The PDK used here is ASAP7 with modified .lib files: the timing, capacitance and power values were changed, while the .lef, .gds and wire RC files are unchanged. All results below are for the modified .lib, and differ from what the original PDK gives.

`config.mk`:
```
export PLATFORM = asap7
export DESIGN_NAME = rv32_mmu_arbiter
export DESIGN_NICKNAME = d
export VERILOG_FILES = /design/src/rtl/rv32_mmu_pkg.sv /design/src/rtl/rv32_rr_arb2.sv /design/src/rtl/rv32_mmu_arbiter.sv
export SDC_FILE = /design/constraint.sdc
export NUM_CORES = 1
export LEC_CHECK = 0
export BUFFER_PORTS_ARGS = -buffer_cell BUFx2_ASAP7_75t_R
export CORE_MARGIN = 1
export CORE_UTILIZATION = 51
export CORNER = WC
export DETAILED_ROUTE_END_ITERATION = 7
export PLACE_DENSITY = 0.92
export SLEW_MARGIN = 20
export SYNTH_ARGS = -nofsm -noshare
export SYNTH_HDL_FRONTEND = slang
export SYNTH_SLANG_ARGS = --single-unit
export TNS_END_PERCENT = 5
export WC_NLDM_LIB_FILES = /design/modified/asap7sc7p5t_AO_RVT_SS_nldm_211120.lib /design/modified/asap7sc7p5t_INVBUF_RVT_SS_nldm_220122.lib /design/modified/asap7sc7p5t_OA_RVT_SS_nldm_211120.lib /design/modified/asap7sc7p5t_SIMPLE_RVT_SS_nldm_211120.lib /design/modified/asap7sc7p5t_SEQ_RVT_SS_nldm_220123.lib
```
`constraint.sdc`:
```
# times in ps, capacitances in fF
create_clock -name clk -period 990 [get_ports clk]
set_input_delay 0 -clock clk [delete_from_list [all_inputs] [get_ports clk]]
set_output_delay 0 -clock clk [all_outputs]
set_load 0.5 [all_outputs]
```
`src/rtl/rv32_mmu_pkg.sv`:
```
// rv32_mmu_pkg: shared types and constants for the MMU request arbiter
package rv32_mmu_pkg;
  localparam int VADDR_W = 32;
  localparam logic REQ_I = 1'b0;
  localparam logic REQ_D = 1'b1;
  typedef enum logic [1:0] {IDLE, ISSUE, WAIT, RESP} state_t;
endpackage

```
`src/rtl/rv32_rr_arb2.sv`:
```
// rv32_rr_arb2: two-way round-robin picker; bit 0 is I, bit 1 is D
module rv32_rr_arb2
  import rv32_mmu_pkg::*;
(
  input  logic [1:0] i_req,
  input  logic       i_last_grant,
  output logic [1:0] o_gnt
);
  always_comb o_gnt = (&i_req) ? ((i_last_grant == REQ_D) ? 2'b01 : 2'b10) : i_req;
endmodule

```
`src/rtl/rv32_mmu_arbiter.sv`:
```
// rv32_mmu_arbiter: shares one translation unit between fetch and load/store requesters
module rv32_mmu_arbiter
  import rv32_mmu_pkg::*;
#(
  parameter int MMU_LATENCY = 1
) (
  input  logic               clk,
  input  logic               rst_n,
  input  logic               xlat_en,
  input  logic               i_req_valid,
  output logic               i_req_ready,
  input  logic [VADDR_W-1:0] i_req_vaddr,
  output logic               i_rsp_valid,
  input  logic               i_rsp_ready,
  output logic [VADDR_W-1:0] i_rsp_paddr,
  output logic               i_rsp_fault,
  input  logic               d_req_valid,
  output logic               d_req_ready,
  input  logic [VADDR_W-1:0] d_req_vaddr,
  output logic               d_rsp_valid,
  input  logic               d_rsp_ready,
  output logic [VADDR_W-1:0] d_rsp_paddr,
  output logic               d_rsp_fault,
  output logic               mmu_en,
  output logic [VADDR_W-1:0] mmu_addr_in,
  input  logic [VADDR_W-1:0] mmu_addr_out,
  input  logic               mmu_mem_en,
  output logic               busy
);
  localparam int CW = $clog2(MMU_LATENCY + 1);
  state_t             r_state, w_state_nxt;
  logic               r_owner, r_xlat, r_fault, r_last;
  logic [VADDR_W-1:0] r_vaddr, r_paddr;
  logic [CW-1:0]      r_cnt;
  logic [1:0]         w_gnt;
  logic               w_idle, w_req_hs, w_rsp_hs, w_mmu_act, w_capture;
  rv32_rr_arb2 u_arb (
    .i_req       ({d_req_valid, i_req_valid}),
    .i_last_grant(r_last),
    .o_gnt       (w_gnt)
  );
  // ready is gated by rst_n so every output reads 0 while reset is held
  assign w_idle      = (r_state == IDLE) && rst_n;
  assign i_req_ready = w_idle && w_gnt[0];
  assign d_req_ready = w_idle && w_gnt[1];
  assign w_req_hs    = i_req_ready || d_req_ready;
  assign w_rsp_hs    = (r_state == RESP) && ((r_owner == REQ_D) ? d_rsp_ready : i_rsp_ready);
  assign w_capture   = (r_state == WAIT) && (r_cnt == '0);
  always_comb begin
    w_state_nxt = r_state;
    case (r_state)
      IDLE:    w_state_nxt = w_req_hs ? ISSUE : IDLE;
      ISSUE:   w_state_nxt = WAIT;
      WAIT:    w_state_nxt = w_capture ? RESP : WAIT;
      RESP:    w_state_nxt = w_rsp_hs ? IDLE : RESP;
      default: w_state_nxt = IDLE;
    endcase
  end
  always_ff @(posedge clk or negedge rst_n) begin
    if (!rst_n) begin
      r_state <= IDLE;
      r_owner <= REQ_I;
      r_xlat  <= 1'b0;
      r_vaddr <= '0;
      r_paddr <= '0;
      r_fault <= 1'b0;
      r_cnt   <= '0;
      r_last  <= REQ_D;
    end else begin
      r_state <= w_state_nxt;
      if (w_req_hs) begin
        r_vaddr <= w_gnt[1] ? d_req_vaddr : i_req_vaddr;
        r_owner <= w_gnt[1] ? REQ_D : REQ_I;
        r_xlat  <= xlat_en;
      end
      if (r_state == ISSUE) r_cnt <= CW'(MMU_LATENCY - 1);
      else if ((r_state == WAIT) && (r_cnt != '0)) r_cnt <= r_cnt - 1'b1;
      if (w_capture) begin
        r_paddr <= mmu_addr_out;
        r_fault <= ~mmu_mem_en;
      end
      if (w_rsp_hs) r_last <= r_owner;
    end
  end
  assign w_mmu_act   = (r_state == ISSUE) || (r_state == WAIT);
  assign mmu_en      = w_mmu_act && r_xlat;
  assign mmu_addr_in = w_mmu_act ? r_vaddr : '0;
  assign i_rsp_valid = (r_state == RESP) && (r_owner == REQ_I);
  assign d_rsp_valid = (r_state == RESP) && (r_owner == REQ_D);
  assign i_rsp_paddr = i_rsp_valid ? r_paddr : '0;
  assign d_rsp_paddr = d_rsp_valid ? r_paddr : '0;
  assign i_rsp_fault = i_rsp_valid && r_fault;
  assign d_rsp_fault = d_rsp_valid && r_fault;
  assign busy        = r_state != IDLE;
endmodule
```
`asap7_excerpts/config.mk`:
```
# From asap7/config.mk (excerpt)
# The design's config.mk overrides what is set with ?=.
export DONT_USE_CELLS          = *x1p*_ASAP7* *xp*_ASAP7*
export DONT_USE_CELLS          += SDF* ICG*
export MIN_ROUTING_LAYER       ?= M2
export MIN_CLK_ROUTING_LAYER   ?= M4
export MAX_ROUTING_LAYER       ?= M7
```
`asap7_excerpts/tech.lef`:
```
# From asap7/lef/asap7_tech_1x_201209.lef (excerpt)
LAYER M1
  TYPE ROUTING ;
  DIRECTION VERTICAL ;
  PITCH 0.036 ;
  WIDTH 0.018 ;
END M1
LAYER M2
  TYPE ROUTING ;
  DIRECTION HORIZONTAL ;
  WIDTH 0.018 ;
  PITCH 0.045 0.036 ;
END M2
LAYER M3
  TYPE ROUTING ;
  DIRECTION VERTICAL ;
  PITCH 0.036 ;
  WIDTH 0.018 ;
END M3
LAYER M4
  TYPE ROUTING ;
  DIRECTION HORIZONTAL ;
  PITCH 0.048 ;
  WIDTH 0.024 ;
END M4
LAYER M5
  TYPE ROUTING ;
  DIRECTION VERTICAL ;
  PITCH 0.048 ;
  WIDTH 0.024 ;
END M5
LAYER M6
  TYPE ROUTING ;
  DIRECTION HORIZONTAL ;
  PITCH 0.064 ;
  WIDTH 0.032 ;
END M6
LAYER M7
  TYPE ROUTING ;
  DIRECTION VERTICAL ;
  PITCH 0.064 ;
  WIDTH 0.032 ;
  TYPE ROUTING ;
  DIRECTION VERTICAL ;
END M7
# From asap7/lef/asap7sc7p5t_28_R_1x_220121a.lef (excerpt)
SITE asap7sc7p5t
  CLASS CORE ;
  SIZE 0.054 BY 0.270 ;
END asap7sc7p5t
```
`asap7_excerpts/setRC.tcl`:
```
# From asap7/setRC.tcl (excerpt)
# Resistance in kohm and capacitance in fF, per um of wire. Final timing uses extracted values instead.
set_layer_rc -layer M2 -resistance 4.62311E-02 -capacitance 1.84542E-01
set_layer_rc -layer M3 -resistance 3.63251E-02 -capacitance 1.53955E-01
set_layer_rc -layer M4 -resistance 2.03083E-02 -capacitance 1.89434E-01
set_layer_rc -layer M5 -resistance 1.93005E-02 -capacitance 1.71593E-01
set_layer_rc -layer M6 -resistance 1.18619E-02 -capacitance 1.76146E-01
set_layer_rc -layer M7 -resistance 1.25311E-02 -capacitance 1.47030E-01
set_wire_rc -signal -resistance 3.23151E-02 -capacitance 1.73323E-01
set_wire_rc -clock -resistance 5.13971E-02 -capacitance 1.44549E-01
```
`asap7_excerpts/modified/cells.lib`:
```
/* modified .lib: these are not the original PDK's values */
/* An excerpt, not the whole library; the values are the modified ones that the flow read. Cells:
   for some kinds of gate, the type with the most total area after synthesis of the first run. Some
   cells of the worst setup path after synthesis of the first run are included. Some of that path's
   arcs have their delay table, with only the index points near the path's slews and loads. The
   other tables are samples, cut to their first index points. Units and nominal conditions, the same
   in each file, are given once. Other cells, attributes and tables are omitted. */
/* /design/modified/asap7sc7p5t_AO_RVT_SS_nldm_211120.lib (modified) */
library (asap7sc7p5t_AO_RVT_SS_nldm_211120) {
  delay_model : table_lookup;
  capacitive_load_unit (1,ff);
  leakage_power_unit : "1pW";
  time_unit : "1ps";
  voltage_unit : "1V";
  input_threshold_pct_fall : 50;
  input_threshold_pct_rise : 50;
  nom_voltage : 0.63;
  output_threshold_pct_fall : 50;
  output_threshold_pct_rise : 50;
  slew_lower_threshold_pct_fall : 10;
  slew_lower_threshold_pct_rise : 10;
  slew_upper_threshold_pct_fall : 90;
  slew_upper_threshold_pct_rise : 90;
  lu_table_template (delay_template_7x7_x1) {
    variable_1 : input_net_transition;
    variable_2 : total_output_net_capacitance;
  }
  cell (AO21x1_ASAP7_75t_R) {
    area : 0.08748;
    leakage_power () {
      value : 1212.63;
    }
    pin (Y) {
      direction : output;
      function : "(A1 * A2) + (B)";
      timing () {
        related_pin : "A1";
        timing_sense : positive_unate;
        timing_type : combinational;
        cell_rise (delay_template_7x7_x1) {
          index_1 ("5, 10");
          index_2 ("0.72, 1.44, 2.88");
          values ( \
            "29.4365, 35.7004, 47.2409", \
            "30.9428, 37.2104, 48.7493" \
          );
        }
      }
    }
    pin (A1) {
      direction : input;
      capacitance : 0.509361;
    }
    pin (A2) {
      direction : input;
      capacitance : 0.522969;
    }
    pin (B) {
      direction : input;
      capacitance : 0.52385;
    }
  }
}
/* /design/modified/asap7sc7p5t_INVBUF_RVT_SS_nldm_220122.lib (modified) */
library (asap7sc7p5t_INVBUF_RVT_SS_nldm_211120) {
  lu_table_template (delay_template_7x7_x1) {
    variable_1 : input_net_transition;
    variable_2 : total_output_net_capacitance;
  }
  cell (BUFx2_ASAP7_75t_R) {
    area : 0.0729;
    leakage_power () {
      value : 810.937;
    }
    pin (Y) {
      direction : output;
      function : "A";
    }
    pin (A) {
      direction : input;
      capacitance : 0.54702;
    }
  }
  cell (BUFx6f_ASAP7_75t_R) {
    area : 0.1458;
    pin (Y) {
      direction : output;
      function : "A";
      timing () {
        related_pin : "A";
        timing_sense : positive_unate;
        timing_type : combinational;
        cell_rise (delay_template_7x7_x1) {
          index_1 ("20, 40, 80, 160");
          index_2 ("5.76, 11.52");
          values ( \
            "41.4866, 50.749", \
            "50.6121, 60.008", \
            "63.7871, 73.3164", \
            "82.4248, 92.2429" \
          );
        }
        cell_fall (delay_template_7x7_x1) {
          index_1 ("40, 80");
          index_2 ("5.76, 11.52, 23.04");
          values ( \
            "54.3437, 62.15, 75.9937", \
            "68.7832, 77.0552, 91.2182" \
          );
        }
      }
    }
    pin (A) {
      direction : input;
      capacitance : 1.20878;
    }
  }
  cell (INVx1_ASAP7_75t_R) {
    area : 0.04374;
    leakage_power () {
      value : 346.507;
    }
    pin (Y) {
      direction : output;
      function : "!A";
      timing () {
        related_pin : "A";
        timing_sense : negative_unate;
        timing_type : combinational;
        cell_rise (delay_template_7x7_x1) {
          index_1 ("5, 10, 20");
          index_2 ("0.72, 1.44");
          values ( \
            "14.606, 21.4963", \
            "17.2071, 24.1449", \
            "22.3587, 29.4423" \
          );
        }
      }
    }
    pin (A) {
      direction : input;
      capacitance : 0.491951;
    }
  }
}
/* /design/modified/asap7sc7p5t_OA_RVT_SS_nldm_211120.lib (modified) */
library (asap7sc7p5t_OA_RVT_SS_nldm_211120) {
  lu_table_template (delay_template_7x7_x1) {
    variable_1 : input_net_transition;
    variable_2 : total_output_net_capacitance;
  }
  power_lut_template (power_template_7x7_x1) {
    variable_1 : input_transition_time;
    variable_2 : total_output_net_capacitance;
  }
  cell (OA211x2_ASAP7_75t_R) {
    area : 0.11664;
    leakage_power () {
      value : 1795.78;
    }
    pin (Y) {
      direction : output;
      function : "(A1 * B * C) + (A2 * B * C)";
      internal_power () {
        related_pin : "C";
        when : "(!A1 * A2 * B)";
        rise_power (power_template_7x7_x1) {
          index_1 ("5, 10");
          index_2 ("1.44, 2.88, 5.76");
          values ( \
            "0.201886, 0.207176, 0.214698", \
            "0.200936, 0.206242, 0.213835" \
          );
        }
      }
    }
    pin (A1) {
      direction : input;
      capacitance : 0.357489;
    }
    pin (A2) {
      direction : input;
      capacitance : 0.380308;
    }
    pin (B) {
      direction : input;
      capacitance : 0.288304;
    }
    pin (C) {
      direction : input;
      capacitance : 0.296373;
    }
  }
  cell (OA31x2_ASAP7_75t_R) {
    area : 0.2187;
    pin (Y) {
      direction : output;
      function : "(A1 * B1) + (A2 * B1) + (A3 * B1)";
      timing () {
        related_pin : "A1";
        timing_sense : positive_unate;
        timing_type : combinational;
        cell_rise (delay_template_7x7_x1) {
          index_1 ("20, 40");
          index_2 ("1.44, 2.88");
          values ( \
            "47.1681, 53.9779", \
            "54.6322, 61.3806" \
          );
        }
      }
    }
    pin (A1) {
      direction : input;
      capacitance : 0.648709;
    }
    pin (A2) {
      direction : input;
      capacitance : 0.652073;
    }
    pin (A3) {
      direction : input;
      capacitance : 0.793231;
    }
    pin (B1) {
      direction : input;
      capacitance : 0.368265;
    }
  }
}
/* /design/modified/asap7sc7p5t_SIMPLE_RVT_SS_nldm_211120.lib (modified) */
library (asap7sc7p5t_SIMPLE_RVT_SS_nldm_211120) {
  lu_table_template (delay_template_7x7_x1) {
    variable_1 : input_net_transition;
    variable_2 : total_output_net_capacitance;
  }
  power_lut_template (power_template_7x7_x1) {
    variable_1 : input_transition_time;
    variable_2 : total_output_net_capacitance;
  }
  cell (AND3x1_ASAP7_75t_R) {
    area : 0.08748;
    leakage_power () {
      value : 708.666;
    }
    pin (Y) {
      direction : output;
      function : "(A * B * C)";
    }
    pin (A) {
      direction : input;
      capacitance : 0.532208;
    }
    pin (B) {
      direction : input;
      capacitance : 0.495799;
    }
    pin (C) {
      direction : input;
      capacitance : 0.495033;
    }
  }
  cell (AND3x4_ASAP7_75t_R) {
    area : 0.20412;
    pin (Y) {
      direction : output;
      function : "(A * B * C)";
      timing () {
        related_pin : "B";
        timing_sense : positive_unate;
        timing_type : combinational;
        cell_fall (delay_template_7x7_x1) {
          index_1 ("10, 20, 40, 80");
          index_2 ("2.88, 5.76");
          values ( \
            "63.3383, 71.7021", \
            "68.7823, 77.1645", \
            "80.4373, 88.7962", \
            "102.063, 110.629" \
          );
        }
      }
    }
    pin (A) {
      direction : input;
      capacitance : 0.901761;
    }
    pin (B) {
      direction : input;
      capacitance : 0.861011;
    }
    pin (C) {
      direction : input;
      capacitance : 0.891916;
    }
  }
  cell (NAND2x1_ASAP7_75t_R) {
    area : 0.08748;
    leakage_power () {
      value : 540.547;
    }
    pin (Y) {
      direction : output;
      function : "(!A) + (!B)";
    }
    pin (A) {
      direction : input;
      capacitance : 0.961895;
    }
    pin (B) {
      direction : input;
      capacitance : 0.961422;
    }
  }
  cell (NAND2x2_ASAP7_75t_R) {
    area : 0.1458;
    pin (Y) {
      direction : output;
      function : "(!A) + (!B)";
      timing () {
        related_pin : "A";
        timing_sense : negative_unate;
        timing_type : combinational;
        cell_rise (delay_template_7x7_x1) {
          index_1 ("20, 40, 80");
          index_2 ("2.88, 5.76, 11.52");
          values ( \
            "34.6713, 47.7287, 73.7355", \
            "45.0769, 58.4305, 84.3022", \
            "60.8185, 78.021, 104.924" \
          );
        }
      }
    }
    pin (A) {
      direction : input;
      capacitance : 1.86287;
    }
    pin (B) {
      direction : input;
      capacitance : 1.98739;
    }
  }
  cell (NOR2x1_ASAP7_75t_R) {
    area : 0.08748;
    leakage_power () {
      value : 716.841;
    }
    pin (Y) {
      direction : output;
      function : "(!A * !B)";
      timing () {
        related_pin : "A";
        timing_sense : negative_unate;
        timing_type : combinational;
        cell_rise (delay_template_7x7_x1) {
          index_1 ("5, 10");
          index_2 ("0.72, 1.44");
          values ( \
            "14.7814, 19.7105", \
            "16.5114, 21.4771" \
          );
        }
      }
      internal_power () {
        related_pin : "B";
        rise_power (power_template_7x7_x1) {
          index_1 ("5, 10, 20");
          index_2 ("0.72, 1.44");
          values ( \
            "0.19876, 0.201653", \
            "0.193431, 0.196901", \
            "0.189132, 0.191955" \
          );
        }
      }
    }
    pin (A) {
      direction : input;
      capacitance : 1.04363;
    }
    pin (B) {
      direction : input;
      capacitance : 1.06078;
    }
  }
  cell (OR3x1_ASAP7_75t_R) {
    area : 0.08748;
    leakage_power () {
      value : 853.235;
    }
    pin (Y) {
      direction : output;
      function : "(A) + (B) + (C)";
      timing () {
        related_pin : "A";
        timing_sense : positive_unate;
        timing_type : combinational;
        cell_rise (delay_template_7x7_x1) {
          index_1 ("5, 10");
          index_2 ("0.72, 1.44");
          values ( \
            "19.2508, 24.1277", \
            "20.996, 25.8969" \
          );
        }
      }
    }
    pin (A) {
      direction : input;
      capacitance : 0.42836;
    }
    pin (B) {
      direction : input;
      capacitance : 0.398504;
    }
    pin (C) {
      direction : input;
      capacitance : 0.398911;
    }
  }
  cell (TIEHIx1_ASAP7_75t_R) {
    area : 0.04374;
    leakage_power () {
      value : 0.54169;
    }
    pin (H) {
      direction : output;
      function : "1";
    }
  }
  cell (XNOR2x2_ASAP7_75t_R) {
    area : 0.16038;
    leakage_power () {
      value : 1541.58;
    }
    pin (Y) {
      direction : output;
      function : "(A * B) + (!A * !B)";
      timing () {
        related_pin : "A";
        timing_sense : positive_unate;
        timing_type : combinational;
        when : "B";
        cell_rise (delay_template_7x7_x1) {
          index_1 ("5, 10");
          index_2 ("1.44, 2.88");
          values ( \
            "41.8937, 49.6252", \
            "43.6323, 51.3665" \
          );
        }
      }
    }
    pin (A) {
      direction : input;
      capacitance : 0.84806;
    }
    pin (B) {
      direction : input;
      capacitance : 0.807264;
    }
  }
}
/* /design/modified/asap7sc7p5t_SEQ_RVT_SS_nldm_220123.lib (modified) */
library (asap7sc7p5t_SEQ_RVT_SS_nldm_220123) {
  lu_table_template (delay_template_7x7) {
    variable_1 : input_net_transition;
    variable_2 : total_output_net_capacitance;
  }
  power_lut_template (passive_power_template_7x1) {
    variable_1 : input_transition_time;
  }
  cell (DFFASRHQNx1_ASAP7_75t_R) {
    area : 0.37908;
    leakage_power () {
      value : 2042.24;
    }
    pin (QN) {
      direction : output;
      function : "IQN";
      timing () {
        related_pin : "CLK";
        timing_sense : non_unate;
        timing_type : rising_edge;
        cell_fall (delay_template_7x7) {
          index_1 ("5, 10");
          index_2 ("0.72, 1.44");
          values ( \
            "118.108, 131.857", \
            "120.801, 134.581" \
          );
        }
      }
    }
    pin (CLK) {
      direction : input;
      capacitance : 0.407943;
      internal_power () {
        when : "(!D * !RESETN * !SETN * !QN)";
        rise_power (passive_power_template_7x1) {
          index_1 ("5, 10, 20");
          values ( \
            "0.309911, 0.307616, 0.303981" \
          );
        }
      }
    }
    pin (D) {
      direction : input;
      capacitance : 0.496142;
    }
    pin (RESETN) {
      direction : input;
      capacitance : 0.661783;
    }
    pin (SETN) {
      direction : input;
      capacitance : 0.964825;
    }
    ff (IQN,IQNN) {
      clear : "!SETN";
      clocked_on : "CLK";
      next_state : "!D";
      preset : "!RESETN";
    }
  }
}
```
(results with the modified .lib)
* Yosys cells after proc, flatten, opt, wreduce, memory -nomap -nowiden
Cells that the tools add are included.
** Storage, ports and cells
- Register bits after elaboration :: 71
- Bits of input ports :: 104
- Output and inout port bits :: 104
- Word-level logic and storage cells :: 46
** Operators by class
- Add/subtract/negate cells :: 1
- Equal/unequal tests :: 3
- Muxes and demuxes :: 14
- Bitwise operators :: 3
- Reductions and logical operators :: 17
** Operators by type and width (count)
- 32-bit 2-to-1 mux :: 4
- 1-bit logical AND :: 11
- 2-bit case mux with 4 select lines :: 1
- 1-bit 2-to-1 mux :: 6
- 2-bit 2-to-1 mux :: 3
- 2-bit == test (second input constant) :: 2
- 2-bit nonzero test :: 2
- 1-bit inverter :: 3
- 2-bit by 1-bit == test with 1-bit output (second input constant) :: 1
- 2-bit zero test :: 1
- 1-bit logical OR :: 2
- 2-bit AND reduction :: 1
- 1-bit subtractor (second input constant) :: 1

* Depth between registers and ports, before layout
Gate-level depths: netlist of the first run.
- Depth after elaboration :: 6
- Depth in mapped cells :: 6
- Depth with buffers taken out :: 3

* Modules after synthesis
Synthesis of the first run repeated with hierarchy kept, for this count alone.
** Second synthesis, totals
- Cell total of the unflattened synthesis :: 439
- Area total of the unflattened synthesis :: 60.259 µm²
** By module, submodules not included
- rv32_mmu_arbiter :: instances 1, cells each 435, area an instance 59.836 µm²
- rv32_rr_arb2 :: instances 1, cells each 4, area an instance 0.423 µm²

* Worst setup path before layout of the first run
Ideal clock, no wire load.
- Kind :: register to register
- Start :: reg r_state[0]
- End :: reg r_vaddr[10]
- Data arrival time :: 433.2 ps
- Required time :: 938.7 ps
- Setup slack :: 505.5 ps
- Cell stages (with the launch flop) :: 6
- Buffers on the path :: 2
- Cells stage by stage :: DFFASRHQNx1 > BUFx6f > AND3x4 > NAND2x2 > BUFx6f > OA31x2
** Between the ends
- Longest elaborated chain between the ends :: 4
** Ends and longest elaborated chain
- from (decl) :: line rv32_mmu_arbiter.sv:31 : state_t r_state, w_state_nxt;
- from (signal assigned) :: line rv32_mmu_arbiter.sv:70 : r_state <= w_state_nxt;
- 2-bit zero test (*) :: line rv32_mmu_arbiter.sv:43 : assign w_idle = (r_state == IDLE) && rst_n;
- 1-bit logical AND (*) :: line rv32_mmu_arbiter.sv:43
- 1-bit logical AND, on equally long branches :: line rv32_mmu_arbiter.sv:44, rv32_mmu_arbiter.sv:45
- 1-bit logical OR (*) :: line rv32_mmu_arbiter.sv:46 : assign w_req_hs = i_req_ready || d_req_ready;
- to (signal assigned) :: line rv32_mmu_arbiter.sv:72 : r_vaddr <= w_gnt[1] ? d_req_vaddr : i_req_vaddr;
- to (decl) :: line rv32_mmu_arbiter.sv:33 : logic [VADDR_W-1:0] r_vaddr, r_paddr;
Every way passes the cells marked *; elsewhere a longest branch is shown, timed or not.
A chain may end at the register's enable or synchronous reset.

* Final worst setup path of the first run
- Start :: reg r_owner
- End :: out d_rsp_valid
** Between the ends
- Longest elaborated chain between the ends :: 1
** Ends and longest elaborated chain
- from (decl) :: line rv32_mmu_arbiter.sv:32 : logic r_owner, r_xlat, r_fault, r_last;
- from (signal assigned) :: line rv32_mmu_arbiter.sv:73 : r_owner <= w_gnt[1] ? REQ_D : REQ_I;
- 1-bit logical AND :: line rv32_mmu_arbiter.sv:89 : assign d_rsp_valid = (r_state == RESP) && (r_owner == REQ_D);
- to (decl) :: line rv32_mmu_arbiter.sv:20 : output logic d_rsp_valid,
No other way between the ends.

* Cells and area after synthesis of the first run, for the excerpt's cell types
** Instances and area
- DFFASRHQNx1 :: count 71, area 26.915 µm²
- OA211x2 :: count 64, area 7.465 µm²
- OA31x2 :: count 32, area 6.998 µm²
- NOR2x1 :: count 69, area 6.036 µm²
- BUFx2 :: count 70, area 5.103 µm²
- INVx1 :: count 71, area 3.106 µm²
- AO21x1 :: count 35, area 3.062 µm²
- AND3x1 :: count 34, area 2.974 µm²
- OR3x1 :: count 33, area 2.887 µm²
- BUFx6f :: count 4, area 0.583 µm²
- NAND2x1 :: count 4, area 0.350 µm²
- NAND2x2 :: count 2, area 0.292 µm²
- AND3x4 :: count 1, area 0.204 µm²
- XNOR2x2 :: count 1, area 0.160 µm²
- TIEHIx1 :: count 1, area 0.044 µm²
- types not in the excerpt (8) :: count 58, area 6.371 µm²
- total :: count 550, area 72.550 µm²

* Slew, load and delay along the worst setup path after synthesis of the first run
Ideal clock, no wire load.
** Launch
- Kind :: register to register
- Launch clock arrival :: 0.0 ps
** Arc by arc
- DFFASRHQNx1 :: timing arc CLK to QN, transitions rise to fall, input slew 0.0 ps, fanout 1, load capacitance 1.21 fF, cell delay 124.7 ps
- BUFx6f :: timing arc A to Y, transitions fall to fall, input slew 61.3 ps, fanout 7, load capacitance 6.34 fF, cell delay 62.8 ps
- AND3x4 :: timing arc B to Y, transitions fall to fall, input slew 27.5 ps, fanout 3, load capacitance 4.78 fF, cell delay 78.7 ps
- NAND2x2 :: timing arc A to Y, transitions fall to rise, input slew 40.0 ps, fanout 6, load capacitance 5.43 fF, cell delay 56.9 ps
- BUFx6f :: timing arc A to Y, transitions rise to rise, input slew 73.3 ps, fanout 10, load capacitance 6.41 fF, cell delay 62.7 ps
- OA31x2 :: timing arc A1 to Y, transitions rise to rise, input slew 32.5 ps, fanout 1, load capacitance 0.50 fF, cell delay 47.4 ps
** At the end point
- Data arrival time :: 433.2 ps
- Required time :: 938.7 ps
- Setup slack :: 505.5 ps

(results with the modified .lib)
==> results.json, run 1 <==
{
  "synth.ff_latch_count": 71,
  "final_max_slew_viol_count": 0,
  "setup_violations": 0,
  "cts_max_level": 3,
  "clkSinkCount": 71,
  "viasPerCell": 6.82,
  "synth_area_sq_um": 72.6,
  "wire_per_inst_um": 2.19,
  "max_freq_mhz": 1250,
  "critPathLaunchType": "register",
  "grt.total_usage": 0.128,
  "cts_buffer_depth": 2,
  "fin_worst_skew_ps": 10.3,
  "rows": 43,
  "cts_root_buf": "BUFx4",
  "clock_latency_ps": 135,
  "grt.busiest_layer": "M3",
  "die_area_sq_um": 194,
  "p_leak_nw": 604,
  "fin_crit_ps": 800,
  "yosysWarnings": 1,
  "r2r_slack_ps": 192,
  "drt_iter0_markers": 235,
  "critical_path_class": "register to output pin",
  "drcViolationCount": 0,
  "period_share": 0.808,
  "cts_tree": "done",
  "grt-ovfl-total": 0,
  "min_delay_path_depth": 5,
  "worstMarginPinSlew_ps": 244,
  "hold_class": "input pin to register",
  "placed_cell_area_sq_um": 87.0,
  "nFillCells": 536,
  "final_cell_area_sq_um": 107,
  "internal_power_mw": 0.418,
  "vdd_drop_max_mv": 3.10,
  "globalplace.congestion": 0.576,
  "ys_types": 23,
  "use_m4": 0.0464,
  "m3WireLength_um": 1270,
  "drt-total-wl_um": 2410,
  "vias": 7487,
  "combPwrFrac": 0.591,
  "wl_m4_um": 350,
  "drive_gt1_frac": 0.612,
  "syn_to_final_growth_pct": 47.0,
  "dr.pass1.iters": 4,
  "fp.dieW_um": 13.9,
  "grt_pass1_vias": 6624,
  "die_y_um": 13.9,
  "critPathArrivalTime_ps": 800,
  "postRouteAntennaNets": 0,
  "p_sw_mw": 0.196,
  "max-cap-violations": 0,
  "path_clk_slew_ps": 46,
  "start_util": 0.526,
  "utilization": 0.773,
  "r2r_cells": 6,
  "grt_pass1_wl_um": 3220,
  "yosysSeqAreaShare": 0.371,
  "globalRoutem2Util": 0.240,
  "grt_max_degree": 42,
  "ios": 208,
  "yosys.area.top_type": "DFFASRHQNx1",
  "required_ps": 990,
  "use_m3": 0.285,
  "timing.setup.tns_ps": 0,
  "core_sq_um": 138,
  "antenna_cells": 0,
  "swShare": 0.318,
  "multi_input_area_sq_um": 35.1,
  "worst-path-max-fanout": 27,
  "ys_top_cells_by_area": "DFFASRHQNx1 (37%), OA211x2 (10%), OA31x2 (9.6%)",
  "hold_viol": 0,
  "syn_area_per_cell_sq_um": 0.132,
  "port-buffer-count": 207,
  "powerDensity_nw_per_um2": 5760,
  "endpoint_kind": "output pin",
  "run_status": "complete, no violations",
  "nets": 1111,
  "dp_hpwl_um": 1310,
  "synth_top_area_frac": 0.371,
  "relSlewSlack": 0.239,
  "synth_cells": 550,
  "p_seq_frac": 0.333,
  "cts_buffers": 9,
  "seq_area_sq_um": 26.9,
  "power_frac_clock": 0.076,
  "rsz0062_at_grt": "false",
  "wl_m2_um": 660
}
-- repair_timing --
item	CTS	global route
setup buffers	0	0
hold buffers	173	66
endpoints found under the hold margin	100	39
-- per-layer routing --
metal | vias to the layer above | part of all wire
M1 | 2675 | -
M2 | 3862 | 0.27
M3 | 798 | 0.53
M4 | 152 | 0.15
M5 | 0 | 0.053
M6 | 0 | 0
M7 | - | 0
-- power by group through the flow --
stage                     Clock, mW  Sequential (mW)  Combinational (mW)
final                        0.0469            0.204               0.363
after floorplan                   0            0.200               0.253
after global routing         0.0493            0.206               0.376
after CTS                    0.0464            0.203               0.337
after global placement            0            0.205               0.298
after detailed placement          0            0.206               0.303
-- placed cells by master, fill, tap and decap left out, drive strengths merged --
cell type / n
BUF: 474
INV: 76
DFFASRHQN: 71
TIEHI: 71
NOR2: 69
OA211: 64
OA21: 37
AO21: 35
AND3: 35
OR3: 33
OA31: 32
NAND2: 6
AOI21: 3
AND2: 2
OR2: 2
AO221: 1
XNOR2: 1
-- logic make-up (layout without fill, tap and decap cells) --
| kind of cell | count (synthesis) | in the layout | synth area share |
|---|---|---|---|
| flops | 71 | 71 | 0.371 |
| simple gates | 147 | 147 | 0.180 |
| compound gates | 172 | 172 | 0.300 |
| xor+xnor | 1 | 1 | 0.00221 |
| buf+inv | 158 | 550 | 0.145 |
| other cells | 1 | 71 | 0.000603 |
-- metrics by stage --
| stage | instances | total power, mW | hold slack, ps | setup slack, ps |
|---|---|---|---|---|
| final | 1098 | 0.614 | 4.36 | 190 |
| after global routing | 1098 | 0.631 | -2.60 | 168 |
| after CTS | 1028 | 0.586 | -56.0 | 211 |
| after detailed placement | 839 | 0.509 | 25.7 | 253 |
| after global placement | 837 | 0.503 | 24.2 | 265 |
| after floorplan | 620 | 0.452 | -63.0 | 506 |
-- layout make-up --
cell class | instances | area share
Clock buffer | 11 | 0.0122
Inverter | 71 | 0.0294
Tie cell | 71 | 0.0291
Timing Repair Buffer | 463 | 0.322
Multi-Input combinational cell | 320 | 0.329
Tap cell | 86 | 0.0235
Sequential cell | 71 | 0.252
Clock inverter | 5 | 0.00287
-- synthesized netlist by cell type (all sizes together) --
cell type and number:
DFFASRHQN 71, AND3 35, AOI21 3, OA211 64, OA31 32, NAND2 6
BUF 87, AO221 1, AND2 2, OR2 2, NOR2 69, XNOR2 1
OR3 33, OA21 37, TIEHI 1, AO21 35, INV 71
-- path summary, 6_finish.rpt --
check                            startpoint           to
max                                 r_owner  d_rsp_valid
min                        mmu_addr_out[29]  r_paddr[29]
max in group asynchronous             rst_n       r_last
min reg2reg                     r_paddr[31]  r_paddr[31]
max reg2reg                      r_state[0]   r_vaddr[4]
min in group asynchronous             rst_n  r_vaddr[13]
-- worst max-delay path, stage by stage (launching register included) --
cell and delay, ps:
DFFASRHQNx1 236, OR3x1 119, BUFx3 171, INVx1 62, BUFx2 68
-- flip-flops by register name, summed over array words and instances, names as in the netlist --
register	cells
r_cnt	1
r_fault	1
r_state	2
r_xlat	1
r_owner	1
r_last	1
r_vaddr	32
r_paddr	32
No activity file was read; power rests on OpenSTA's default activity.
==> run 2, diff against run 1 <==
CORE_UTILIZATION = 47   (was 51)
PLACE_DENSITY = 0.89   (was 0.92)
clock period = 725 ps   (was 990 ps; I/O delays follow)
(results with the modified .lib)
==> run 2 against run 1 <==
  * First-iteration DRC count is 10% lower
  * Power is 38% higher
  * Routed wire length is 9.0% lower
  * Non-clock buffer count is 3 higher
  * Largest cell class unchanged
  * Utilization is 5.7 points lower
  * Critical path type unchanged
==> results.json, run 2 (synthesized netlist as in run 1, its figures left out) <==
{
  "run_status": "complete, no violations",
  "required_ps": 725,
  "drive_gt1_frac": 0.616,
  "path_clk_slew_ps": 49,
  "globalplace.congestion": 0.561,
  "swShare": 0.308,
  "worstMarginPinSlew_ps": 254,
  "p_leak_nw": 610,
  "crit_chain": "AND3x4 -> BUFx3 -> AND2x2 -> BUFx2",
  "cts_root_buf": "BUFx4",
  "clock_latency_ps": 134,
  "max-cap-violations": 0,
  "combPwrFrac": 0.577,
  "viasPerCell": 6.50,
  "critical_path_class": "register to output pin",
  "critPathArrivalTime_ps": 704,
  "fin_crit_ps": 704,
  "power_frac_clock": 0.098,
  "dr.pass1.iters": 4,
  "start_util": 0.483,
  "nFillCells": 668,
  "slowest_stage": "DFFASRHQNx1",
  "vdd_drop_max_mv": 2.34,
  "period_share": 0.971,
  "final_cell_mix": "BUFx2 (455), DFFASRHQNx1 (71), TIEHIx1 (71)",
  "layout.cells.non_filler": 1105,
  "max_freq_mhz": 1420,
  "nets": 1114,
  "postRouteAntennaNets": 0,
  "pre_cts_slack_ps": 119,
  "cts_buffers": 9,
  "slowest_delay_ps": 197,
  "grt_pass1_vias": 6469,
  "dp.cells": 846,
  "holdWs_ps": 5.30,
  "dp_hpwl_um": 1300,
  "die_y_um": 14.4,
  "biggestRegsByFlops": "r_paddr: 32 flops, r_vaddr: 32 flops, r_state: 2 flops",
  "wire_per_inst_um": 1.98,
  "grt-ovfl-total": 0,
  "internal_power_mw": 0.584,
  "cts_max_level": 3,
  "ios": 208,
  "drt_iter0_markers": 211,
  "antenna_cells": 0,
  "fin_worst_skew_ps": 11.3,
  "cts_tree": "done",
  "r2r_slack_ps": 91,
  "syn_to_final_growth_pct": 48.3,
  "p_sw_mw": 0.260,
  "powerDensity_nw_per_um2": 7850,
  "port-buffer-count": 207,
  "timing.setup.tns_ps": 0,
  "worst-path-max-fanout": 38,
  "critPathLaunchType": "register",
  "clkSinkCount": 71,
  "fp.dieW_um": 14.4,
  "final_max_slew_viol_count": 0,
  "relSlewSlack": 0.207,
  "fin_ws_ps": 21.1,
  "utilization": 0.716,
  "cts_buffer_depth": 2,
  "grt_max_degree": 39,
  "endpoint_kind": "output pin",
  "grt_pass1_wl_um": 3140,
  "layout_commonest_cell": "BUFx2",
  "core_sq_um": 150,
  "vias": 7187,
  "drt-total-wl_um": 2190,
  "placed_cell_area_sq_um": 87.4,
  "power.total_mw": 0.845,
  "grt.total_usage": 0.115,
  "final_cell_area_sq_um": 108,
  "rows": 45,
  "drcViolationCount": 0,
  "hold_class": "input pin to register",
  "die_area_sq_um": 208,
  "hold_viol": 0,
  "p_seq_frac": 0.325,
  "setup_violations": 0
}
==> run 2: changes by cell type in the layout (fill, tap and decap cells not counted), sizes merged <==
cell | previous run | this run
BUF | 474 | 478
CKINVDC | 0 | 1
INV | 76 | 74
==> run 2: worst max-delay path: cells and delay by family, from the launching register on <==
family | cells | cell delay, ps
buf+inv | 2 | 148
simple gates | 2 | 213
flops | 1 | 197
==> run 2: routing by layer <==
layer / part of all wire / track usage / wire, um / vias to the layer above
M5: 0.047 / 0.0350 / 103 / 0
M1: - / - / - / 2681
M4: 0.15 / 0.0449 / 319 / 127
M2: 0.30 / 0.237 / 647 / 3678
M6: 0 / 0 / 0 / 0
M3: 0.51 / 0.243 / 1120 / 701
M7: 0 / 0 / 0 / -
==> run 2: area by class of cell <==
type                            count  area [sq um]  share of cell area
Multi-Input combinational cell    320          35.1               0.326
Timing Repair Buffer              466          34.4               0.320
Sequential cell                    71          26.9               0.250
Inverter                           71          3.13              0.0291
Tie cell                           71          3.11              0.0289
Tap cell                           90          2.62              0.0244
Clock buffer                       12          1.76              0.0164
Clock inverter                      4         0.583             0.00542
==> run 2: timing repair <==
item | in CTS | in global routing
endpoints found under the setup margin | 0 | 2
gates resized for setup | 0 | 0
setup buffers | 0 | 1
endpoints found under the hold margin | 140 | 37
hold buffers | 173 | 67
==> run 2: path summary, 6_finish.rpt <==
| check | depth (start not counted) | startpoint | to |
|---|---|---|---|
| worst max-delay path | 4 | r_state[1] | d_req_ready |
| worst min-delay path | 6 | i_rsp_ready | r_state[1] |
| worst max register to register | 5 | r_state[1] | r_vaddr[5] |
| worst min register to register | 2 | r_paddr[26] | r_paddr[26] |
| max in group asynchronous | 5 | rst_n | r_last |
| min in group asynchronous | 5 | rst_n | r_vaddr[1] |
==> run 2: power by group through the flow <==
stage | Combinational, mW | Clock (mW) | Sequential [mW]
final | 0.487 | 0.0829 | 0.275
after global placement | 0.413 | 0 | 0.278
after CTS | 0.464 | 0.0826 | 0.274
after floorplan | 0.345 | 0 | 0.272
after global routing | 0.508 | 0.0860 | 0.277
after detailed placement | 0.418 | 0 | 0.278
==> run 3, diff against run 2 <==
RECOVER_POWER = 50   (was not set)
(results with the modified .lib)
==> run 3 against run 2 <==
  * Setup slack about the same
  * First-iteration DRC count grew 0.47%
  * Global-route usage unchanged
  * Critical path type unchanged
  * Critical endpoint unchanged
  * Largest power group unchanged
==> results.json, run 3 (synthesized netlist as in run 1, its figures left out) <==
{
  "period_share": 0.971,
  "power.total_mw": 0.845,
  "die_y_um": 14.4,
  "grt-ovfl-total": 0,
  "slowest_delay_ps": 197,
  "path_clk_slew_ps": 49,
  "p_leak_nw": 608,
  "crit_chain": "AND3x4 -> BUFx3 -> AND2x2 -> BUFx2",
  "required_ps": 725,
  "fin_crit_ps": 704,
  "drcViolationCount": 0,
  "timing.setup.tns_ps": 0,
  "postRouteAntennaNets": 0,
  "cts_buffer_depth": 2,
  "endpoint_kind": "output pin",
  "power_frac_clock": 0.098,
  "setup_violations": 0,
  "utilization": 0.715,
  "syn_to_final_growth_pct": 48.1,
  "ios": 208,
  "hold_class": "input pin to register",
  "pre_cts_slack_ps": 119,
  "start_util": 0.483,
  "final_cell_mix": "BUFx2 (459), DFFASRHQNx1 (71), TIEHIx1 (71)",
  "worst-path-max-fanout": 38,
  "dp_hpwl_um": 1300,
  "cts_root_buf": "BUFx4",
  "cts-resized-gates": 0,
  "grt_pass1_vias": 6469,
  "fin_worst_skew_ps": 11.4,
  "slowest_stage": "DFFASRHQNx1",
  "cts_max_level": 3,
  "swShare": 0.308,
  "critPathLaunchType": "register",
  "placed_cell_area_sq_um": 87.4,
  "drt-total-wl_um": 2190,
  "cts_buffers": 9,
  "layout_commonest_cell": "BUFx2",
  "dr.pass1.iters": 4,
  "grt_max_degree": 39,
  "clkSinkCount": 71,
  "dp.cells": 846,
  "clock_latency_ps": 134,
  "worstMarginPinSlew_ps": 306,
  "cts_tree": "done",
  "grt.total_usage": 0.115,
  "max-cap-violations": 0,
  "rows": 45,
  "nets": 1114,
  "relSlewSlack": 0.0441,
  "vdd_drop_max_mv": 2.34,
  "biggestRegsByFlops": "r_paddr: 32 flops, r_vaddr: 32 flops, r_state: 2 flops",
  "holdWs_ps": 5.31,
  "p_seq_frac": 0.325,
  "fin_ws_ps": 21.1,
  "wire_per_inst_um": 1.98,
  "drt_iter0_markers": 212,
  "die_area_sq_um": 208,
  "internal_power_mw": 0.584,
  "final_max_slew_viol_count": 0,
  "p_sw_mw": 0.260,
  "run_status": "complete, no violations",
  "final_cell_area_sq_um": 107,
  "max_freq_mhz": 1420,
  "antenna_cells": 0,
  "hold_viol": 0,
  "powerDensity_nw_per_um2": 7870,
  "critPathArrivalTime_ps": 704,
  "grt_pass1_wl_um": 3140,
  "combPwrFrac": 0.577,
  "drive_gt1_frac": 0.616,
  "core_sq_um": 150,
  "port-buffer-count": 207,
  "vias": 7195,
  "critical_path_class": "register to output pin",
  "viasPerCell": 6.51,
  "globalplace.congestion": 0.561,
  "layout.cells.non_filler": 1105,
  "fp.dieW_um": 14.4
}
## run 3: cell count changes in the layout (fill, tap and decap cells not counted)
cell and delta:
BUFx2 +4, BUFx3 -2, BUFx6f -2
## run 3: repair_timing
item,in CTS,in global routing
hold buffers,173,67
endpoints found under the setup margin,0,2
endpoints found under the hold margin,140,37
setup buffers,0,1
## run 3: cell type report
class                   count  area (sq um)
flip-flops and latches     71          26.9
inverters                  71          3.13
clock buffers              12          1.76
clock inverters             4         0.583
fillers                   670          42.8
multi-input cells         320          35.1
repair buffers            466          34.3
tie cells                  71          3.11
well taps                  90          2.62
## run 3: worst paths after layout
kind	end	cells past startpoint	slack, ps	start
worst max-delay path	d_req_ready	4	21	r_state[1]
worst min-delay path	r_state[1]	6	5	i_rsp_ready
worst max register to register	r_vaddr[5]	5	91	r_state[1]
worst min register to register	r_paddr[26]	2	164	r_paddr[26]
max in group asynchronous	r_last	5	517	rst_n
min in group asynchronous	r_vaddr[1]	5	7	rst_n
## run 3: metal layers
metal	share of wire	global-route usage	wire length (um)	vias to the layer above
M1	-	-	-	2681
M3	0.51	0.243	1120	701
M7	0	0	0	-
M5	0.047	0.0350	103	0
M4	0.15	0.0449	320	127
M6	0	0	0	0
M2	0.29	0.237	646	3686
## run 3: critical path: cells and delay by family (launching register included)
kind | cells | cell delay, ps
AND/OR/NAND/NOR | 2 | 213
flip-flops | 1 | 197
buffers and inverters | 2 | 148
## run 3: power groups by stage
| stage | logic (mW) | registers (mW) | clock network (mW) |
|---|---|---|---|
| 6_report | 0.488 | 0.275 | 0.0829 |
| 3_3_place_gp | 0.413 | 0.278 | 0 |
| 4_1_cts | 0.464 | 0.274 | 0.0826 |
| 2_1_floorplan | 0.345 | 0.272 | 0 |
| 3_5_place_dp | 0.418 | 0.278 | 0 |
| 5_1_grt | 0.508 | 0.277 | 0.0860 |
